<file path="config.mk">
export PLATFORM = ihp-sg13g2
export DESIGN_NAME = paso8bto32b
export DESIGN_NICKNAME = d
export VERILOG_FILES = /design/src/rtl/paso8bto32b_pkg.sv /design/src/rtl/paso8bto32b.sv
export SDC_FILE = /design/constraint.sdc
export NUM_CORES = 1
export LEC_CHECK = 0
export BUFFER_PORTS_ARGS = -buffer_cell sg13g2_buf_4
export CAP_MARGIN = 20
export CORE_UTILIZATION = 45
export CTS_BUF_LIST = sg13g2_buf_8
export CTS_CLUSTER_SIZE = 5
export DETAILED_ROUTE_END_ITERATION = 16
export PLACE_DENSITY = 0.69
export SLEW_MARGIN = 20
export SYNTH_ARGS = -nofsm -noshare
export SYNTH_HDL_FRONTEND = slang
export SYNTH_SLANG_ARGS = --single-unit
</file>
<file path="constraint.sdc">
create_clock -name clk_4f -period 1.8 [get_ports clk_4f]
set_clock_uncertainty 0.15 [all_clocks]
set_input_delay 0.27 -clock clk_4f [delete_from_list [all_inputs] [get_ports clk_4f]]
set_output_delay 0.27 -clock clk_4f [all_outputs]
set_load 0.02 [all_outputs]
</file>
<file path="src/rtl/paso8bto32b_pkg.sv">
// rtl/paso8bto32b_pkg.sv - shared lane constants for the 32b/8b link
// Purpose: constants shared by the 32b->8b serializer and the 8b->32b packer
//          so both ends agree on byte width and lane order (MSB lane first).
// Ports:   none (package).
package paso8bto32b_pkg;

  localparam int P_BYTE_W         = 8;
  localparam int P_BYTES_PER_WORD = 4;
  localparam int P_WORD_W         = P_BYTE_W * P_BYTES_PER_WORD;
  localparam int P_IDX_W          = 2;

endpackage

</file>
<file path="src/rtl/paso8bto32b.sv">
// rtl/paso8bto32b.sv - byte-to-word packer, MSB byte first, 4f clock domain
// Purpose: rebuilds 32-bit words from the serializer's byte stream; one
//          registered word plus a single-cycle valid pulse per four bytes.
// Ports:
//   clk_4f      in   fast byte clock, all logic on its rising edge
//   reset       in   synchronous active-high reset
//   data_in     in   incoming byte
//   valid_in    in   data_in carries a byte this cycle
//   data_out    out  last completed word, first byte received in the top lane
//   valid_out   out  one-cycle pulse when data_out holds a new word
//   indice_out  out  lane index of the next byte to be accepted
//   partial     out  a word is partially assembled (indice_out != 0)
//   word_count  out  completed words since reset, saturating
module paso8bto32b
  import paso8bto32b_pkg::*;
#(
  parameter int BYTE_W         = P_BYTE_W,
  parameter int BYTES_PER_WORD = P_BYTES_PER_WORD,
  parameter int CNT_W          = 16
) (
  input  logic                             clk_4f,
  input  logic                             reset,
  input  logic [BYTE_W-1:0]                data_in,
  input  logic                             valid_in,
  output logic [BYTES_PER_WORD*BYTE_W-1:0] data_out,
  output logic                             valid_out,
  output logic [P_IDX_W-1:0]               indice_out,
  output logic                             partial,
  output logic [CNT_W-1:0]                 word_count
);

  localparam int L_WORD_W = BYTES_PER_WORD * BYTE_W;
  localparam logic [P_IDX_W-1:0] L_LAST_IDX = P_IDX_W'(BYTES_PER_WORD - 1);

  logic [P_IDX_W-1:0]  r_indice;
  logic [L_WORD_W-1:0] r_acc;
  logic [L_WORD_W-1:0] r_data;
  logic                r_valid;
  logic [CNT_W-1:0]    r_word_count;

  logic [L_WORD_W-1:0] w_byte_placed;
  logic [L_WORD_W-1:0] w_acc_next;
  logic                w_complete;

  // Lanes at and below the current index are always zero in r_acc (it is
  // cleared on completion and reset), so OR-ing the placed byte is enough.
  // On the last index this yields {acc[top lanes], data_in}, the full word.
  always_comb begin
    w_byte_placed = '0;
    w_acc_next    = '0;
    w_complete    = 1'b0;
    w_byte_placed = {data_in, {(L_WORD_W-BYTE_W){1'b0}}} >> (BYTE_W * int'(r_indice));
    w_acc_next    = r_acc | w_byte_placed;
    w_complete    = valid_in && (r_indice == L_LAST_IDX);
  end

  // Index / accumulator / output word. A low valid_in holds everything but
  // valid_out, so a gap never loses a partial word.
  always_ff @(posedge clk_4f) begin
    if (reset) begin
      r_indice <= '0;
      r_acc    <= '0;
      r_data   <= '0;
      r_valid  <= 1'b0;
    end else begin
      r_valid <= 1'b0;
      if (w_complete) begin
        r_data   <= w_acc_next;
        r_valid  <= 1'b1;
        r_indice <= '0;
        r_acc    <= '0;
      end else if (valid_in) begin
        r_acc    <= w_acc_next;
        r_indice <= r_indice + P_IDX_W'(1);
      end
    end
  end

  // Completed-word counter, sticks at all-ones.
  always_ff @(posedge clk_4f) begin
    if (reset) begin
      r_word_count <= '0;
    end else if (w_complete && (r_word_count != {CNT_W{1'b1}})) begin
      r_word_count <= r_word_count + CNT_W'(1);
    end
  end

  assign data_out   = r_data;
  assign valid_out  = r_valid;
  assign indice_out = r_indice;
  assign partial    = (r_indice != '0);
  assign word_count = r_word_count;

endmodule

</file>
Word level (Yosys, flattened, before mapping)
Cells that the tools add are included.
{"block": "op_classes", "add_sub_neg": 2, "eq_ne": 2, "n_shift": 1, "muxes": 1, "bitwise": 1, "reduce_logical": 4}
{"cell": "bitwise OR 32 bit", "count": 1}
{"cell": ">> shifter 32 x 5 -> 32 bit", "count": 1}
{"cell": "adder 16 x 1 -> 16 bit (second input constant)", "count": 1}
{"cell": "inequality test 16 bit (second input constant)", "count": 1}
{"cell": "adder 2 x 1 -> 2 bit (second input constant)", "count": 1}
{"cell": "== test 2 bit (second input constant)", "count": 1}
{"cell": "logical AND 1 bit", "count": 2}
{"cell": "nonzero test 2 bit", "count": 1}
{"cell": "OR reduction 2 bit", "count": 1}
{"cell": "2-to-1 mux 1 bit", "count": 1}
{"block": "word_totals", "reg_bits": 83, "out_inout_bits": 52, "wordCells": 16}

Depth between registers and ports, before layout
{"block": "logic_depth", "word_depth": 3, "depth_mapped": 6, "depth_no_buf": 4}

Worst setup path before layout
Ideal clock, no wire load.
{"block": "synth_timing", "path_type": "register to register", "start": "reg r_indice[0] (netlist: indice_out[0])", "end": "reg r_word_count[11] (netlist: word_count[11])", "arrival_time_ps": 1140, "required_ps": 1528, "setup_slack_ps": 388, "stages_incl_launch_ff": 6, "n_path_buf": 1, "period_less_slack_ps": 1412, "path_cell_list": "dfrbpq_1 -> buf_8 -> nand4_1 -> nor4_2 -> and3_1 -> mux2_1"}
{"block": "synth_between", "elab_chain_cells": 3}
{"item": "start, declared", "line": "paso8bto32b.sv:35", "rtl": "logic [P_IDX_W-1:0] r_indice;"}
{"item": "start signal, assigned", "line": "paso8bto32b.sv:74", "rtl": "r_indice <= r_indice + P_IDX_W'(1);"}
{"item": "== test 2 bit", "line": "paso8bto32b.sv:54", "rtl": "w_complete = valid_in && (r_indice == L_LAST_IDX);"}
{"item": "logical AND 1 bit", "line": "paso8bto32b.sv:54"}
{"item": "logical AND 1 bit", "line": "paso8bto32b.sv:83", "rtl": "end else if (w_complete && (r_word_count != {CNT_W{1'b1}})) begin"}
{"item": "end signal, assigned", "line": "paso8bto32b.sv:84", "rtl": "r_word_count <= r_word_count + CNT_W'(1);"}
{"item": "end, declared", "line": "paso8bto32b.sv:39", "rtl": "logic [CNT_W-1:0] r_word_count;"}
No other way between the ends.
A chain may end at the register's enable or synchronous reset.

Worst setup path after layout
{"block": "layout_timing", "start": "reg r_word_count[2] (netlist: word_count[2])", "end": "reg r_word_count[12] (netlist: word_count[12])"}
{"block": "layout_between", "elab_chain_cells": 2, "word_cells_on_any_way": 3}
{"item": "parallel branches: the longest is 2 deep, another holds adder 16 x 1 -> 16 bit"}
Several ways; the timed one is not identified.

==> impl_metrics.toml <==
[timing]
rsz0062_at_grt = "no"
slew_violations = 0
finalCritPeriodShare = 0.827
setup-violations-final = 0
slew_headroom = 0.869
layout_min_cycle_time_ns = 1.49
drv_fanout = 1
worstMarginPinSlew_ns = 0.330
fmax_ghz = 0.672
hold_viol = 0
fin_setup_tns_ns = 0

[cts]
clock_sinks = 83
cts_max_path_buffers = 2
insertion_delay_ns = 0.23
h-tree-depth = 4
clkTransAtPathRegs_ns = 0.03
ctsResizeCount = 0
cts_tree = "done"
cts-root-buf = "buf_8"
hold_buffers = 0
cts_buffers = 17
cts.repair_timing.setup_buffer_count = 0

[global_routing]
grt_overflow = 0
grt.total_usage = 0.0713
use_metal3 = 0.115
grt_max_degree = 17
metal2_usage = 0.176
grt_pass1_wl_um = 19300
grt_pass1_vias = 3013
grt-busiest-layer = "Metal2"
use_metal4 = 0.00171
grt_antenna_before_repair = 0

[layout]
layout-drive-gt1-share = 0.149
syn_to_final_growth_pct = 31.4
antenna-diode-count = 0
nets = 545
final_cells = 545
n_fill_cell = 767

[worst_hold_path]
holdCritStartpoint = "reset"
worst_hold_path.endpoint = "indice_out[1]"
whs_path_depth = 2
hp-class = "input pin to register"

[route]
postRouteAntennaNets = 0
via_count = 2873
routed_via_density = 5.27
detail_route.wl_per_cell_um = 22.0
drtPass1Iterations = 4
drtIter0Drc = 130
metal3WireLength_um = 5300
wl_um = 12000
routedLengthmetal2_um = 6560
drcViolationCount = 0
wl_metal4_um = 144

[yosys]
synth_top_area_share = 0.628
synth_seq_area_share = 0.628
synth-seq-cells = 83
syn-cell-area_sq_um = 6480
yosysMostFrequentCell = "dfrbpq_1"
synthTopCellsByArea = "dfrbpq_1 63%, a21oi_1 8.4%, nand2_1 7.1%, nor2_1 3.7%, nor3_1 2.9%"
synth_top_area_cell = "dfrbpq_1"
synth-main-ff-cell = "dfrbpq_1"
synth_common_cells = "83 x dfrbpq_1, 63 x nand2_1, 60 x a21oi_1"
yosysWarningCount = 1
synthCells = 359
synth_cell_types = 24
syn_avg_cell_area_sq_um = 18.0

[floorplanning]
start_util = 0.462
num_rows = 31
die_w_um = 155
tap_cells = 0
die-area_sq_um = 24000
die_h_um = 155
ios = 63
coreArea_sq_um = 14000

[worst_setup_path]
crit_required_ns = 1.73
r2r_slack_ns = 0.31
endpoint_kind = "register"
cpMaxStageDelayCell = "dfrbpq_1"
r2r_start = "word_count[2]"
cp_cell_sequence = "nand4_1 -> nor4_2 -> buf_1 -> nand3_1 -> a221oi_1"
r2r_cells = 5
path_max_fanout = 8
crit_path_start_kind = "register"
cpPeakStageDelay_ns = 0.27
critPathKind = "register to register"
r2r-end = "word_count[12]"
cp.arrival_ns = 1.42

[run_status]
status = "finished with violations"
violations = "max-fanout violations"

[placed_design]
gp_congestion = 0.466
dpl.hpwl_um = 9250
place_inst = 515
numPortBuffers = 62

[power]
p_leak_nw = 383
power.total_mw = 3.94
irDropWorstVdd_mv = 4.10
power.density_nw_per_um2 = 463

[job]
max_cap_viol_count = 0
kinds of logic (layout without fill, tap and decap cells):
kind of cell	Yosys count	after routing	synth area share
flip-flops	83	83	0.628
multiplexers	2	2	0.00560
AND/OR/NAND/NOR	168	168	0.220
XOR/XNOR	2	2	0.00448
buffers and inverters	26	130	0.0300
other	1	83	0.00112
AO/OA/AOI/OAI	77	77	0.111
layout by cell type, fill, tap and decap left out:
cell type and count:
nor4_2 2, or3_1 3, o21ai_1 13, dfrbpq_1 83, nand4_1 5, nand3_1 6, inv_1 20, nor3_1 21
buf_4 62, mux2_1 2, buf_8 17, and2_1 20, xnor2_1 2, nor2_1 33, a21oi_1 60, buf_1 31
or2_1 4, and3_1 4, nand2_1 63, nor4_1 1, a221oi_1 4, and4_1 2, tiehi 83, nor2b_1 4
state kept, by name, summed over array words and instances (netlist names):
register and count:
indice_out 2, valid_out 1, word_count 16, r_acc 32, data_out 32
power by group:
group          total [mW]  switching [mW]  internal (mW)
clock                1.20           0.489          0.709
combinational       0.167           0.106         0.0611
sequential           2.58          0.0203           2.56
worst max-delay path, delay by kind of cell (launching register included):
| kind | cells | cell delay, ns |
|---|---|---|
| flops | 1 | 0.27 |
| buf+inv | 1 | 0.20 |
| compound gates | 1 | 0.17 |
| simple gates | 3 | 0.56 |
layout make-up:
cell class | count | area [sq um] | share of cell area
Clock buffer | 17 | 401 | 0.0471
Clock inverter | 13 | 70.8 | 0.00831
Inverter | 7 | 38.1 | 0.00448
Multi-Input combinational cell | 249 | 2210 | 0.259
Sequential cell | 83 | 4070 | 0.478
Tie cell | 83 | 602 | 0.0708
Timing Repair Buffer | 93 | 1120 | 0.132
per-stage QoR:
| stage | instance area [sq um] | util | hold slack (ns) | worst slack [ns] |
|---|---|---|---|---|
| after detailed placement | 8040 | 0.574 | 0.115 | 0.289 |
| after floorplan | 7070 | - | 0.105 | 0.388 |
| after global routing | 8510 | 0.608 | 0.0285 | 0.214 |
| final | 8510 | 0.608 | 0.0380 | 0.311 |
| after global placement | 8040 | 0.574 | 0.114 | 0.360 |
| after CTS | 8510 | 0.608 | 0.0308 | 0.320 |
worst max path at each step:
stage | start | end | slack (ns) | cells past startpoint
detailed placement | valid_in | word_count[12] | 0.29 | 6
CTS | word_count[2] | word_count[12] | 0.32 | 5
global placement | valid_in | word_count[12] | 0.36 | 6
floorplan | indice_out[0] | word_count[11] | 0.39 | 5
finish | word_count[2] | word_count[12] | 0.31 | 5
global route | word_count[2] | word_count[12] | 0.21 | 5
layer usage:
| metal | part of all wire | vias up |
|---|---|---|
| Metal3 | 0.44 | 32 |
| Metal5 | 0 | - |
| Metal4 | 0.012 | 0 |
| Metal1 | - | 1563 |
| Metal2 | 0.55 | 1278 |
Note: power is estimated with default switching activity, not from simulation.
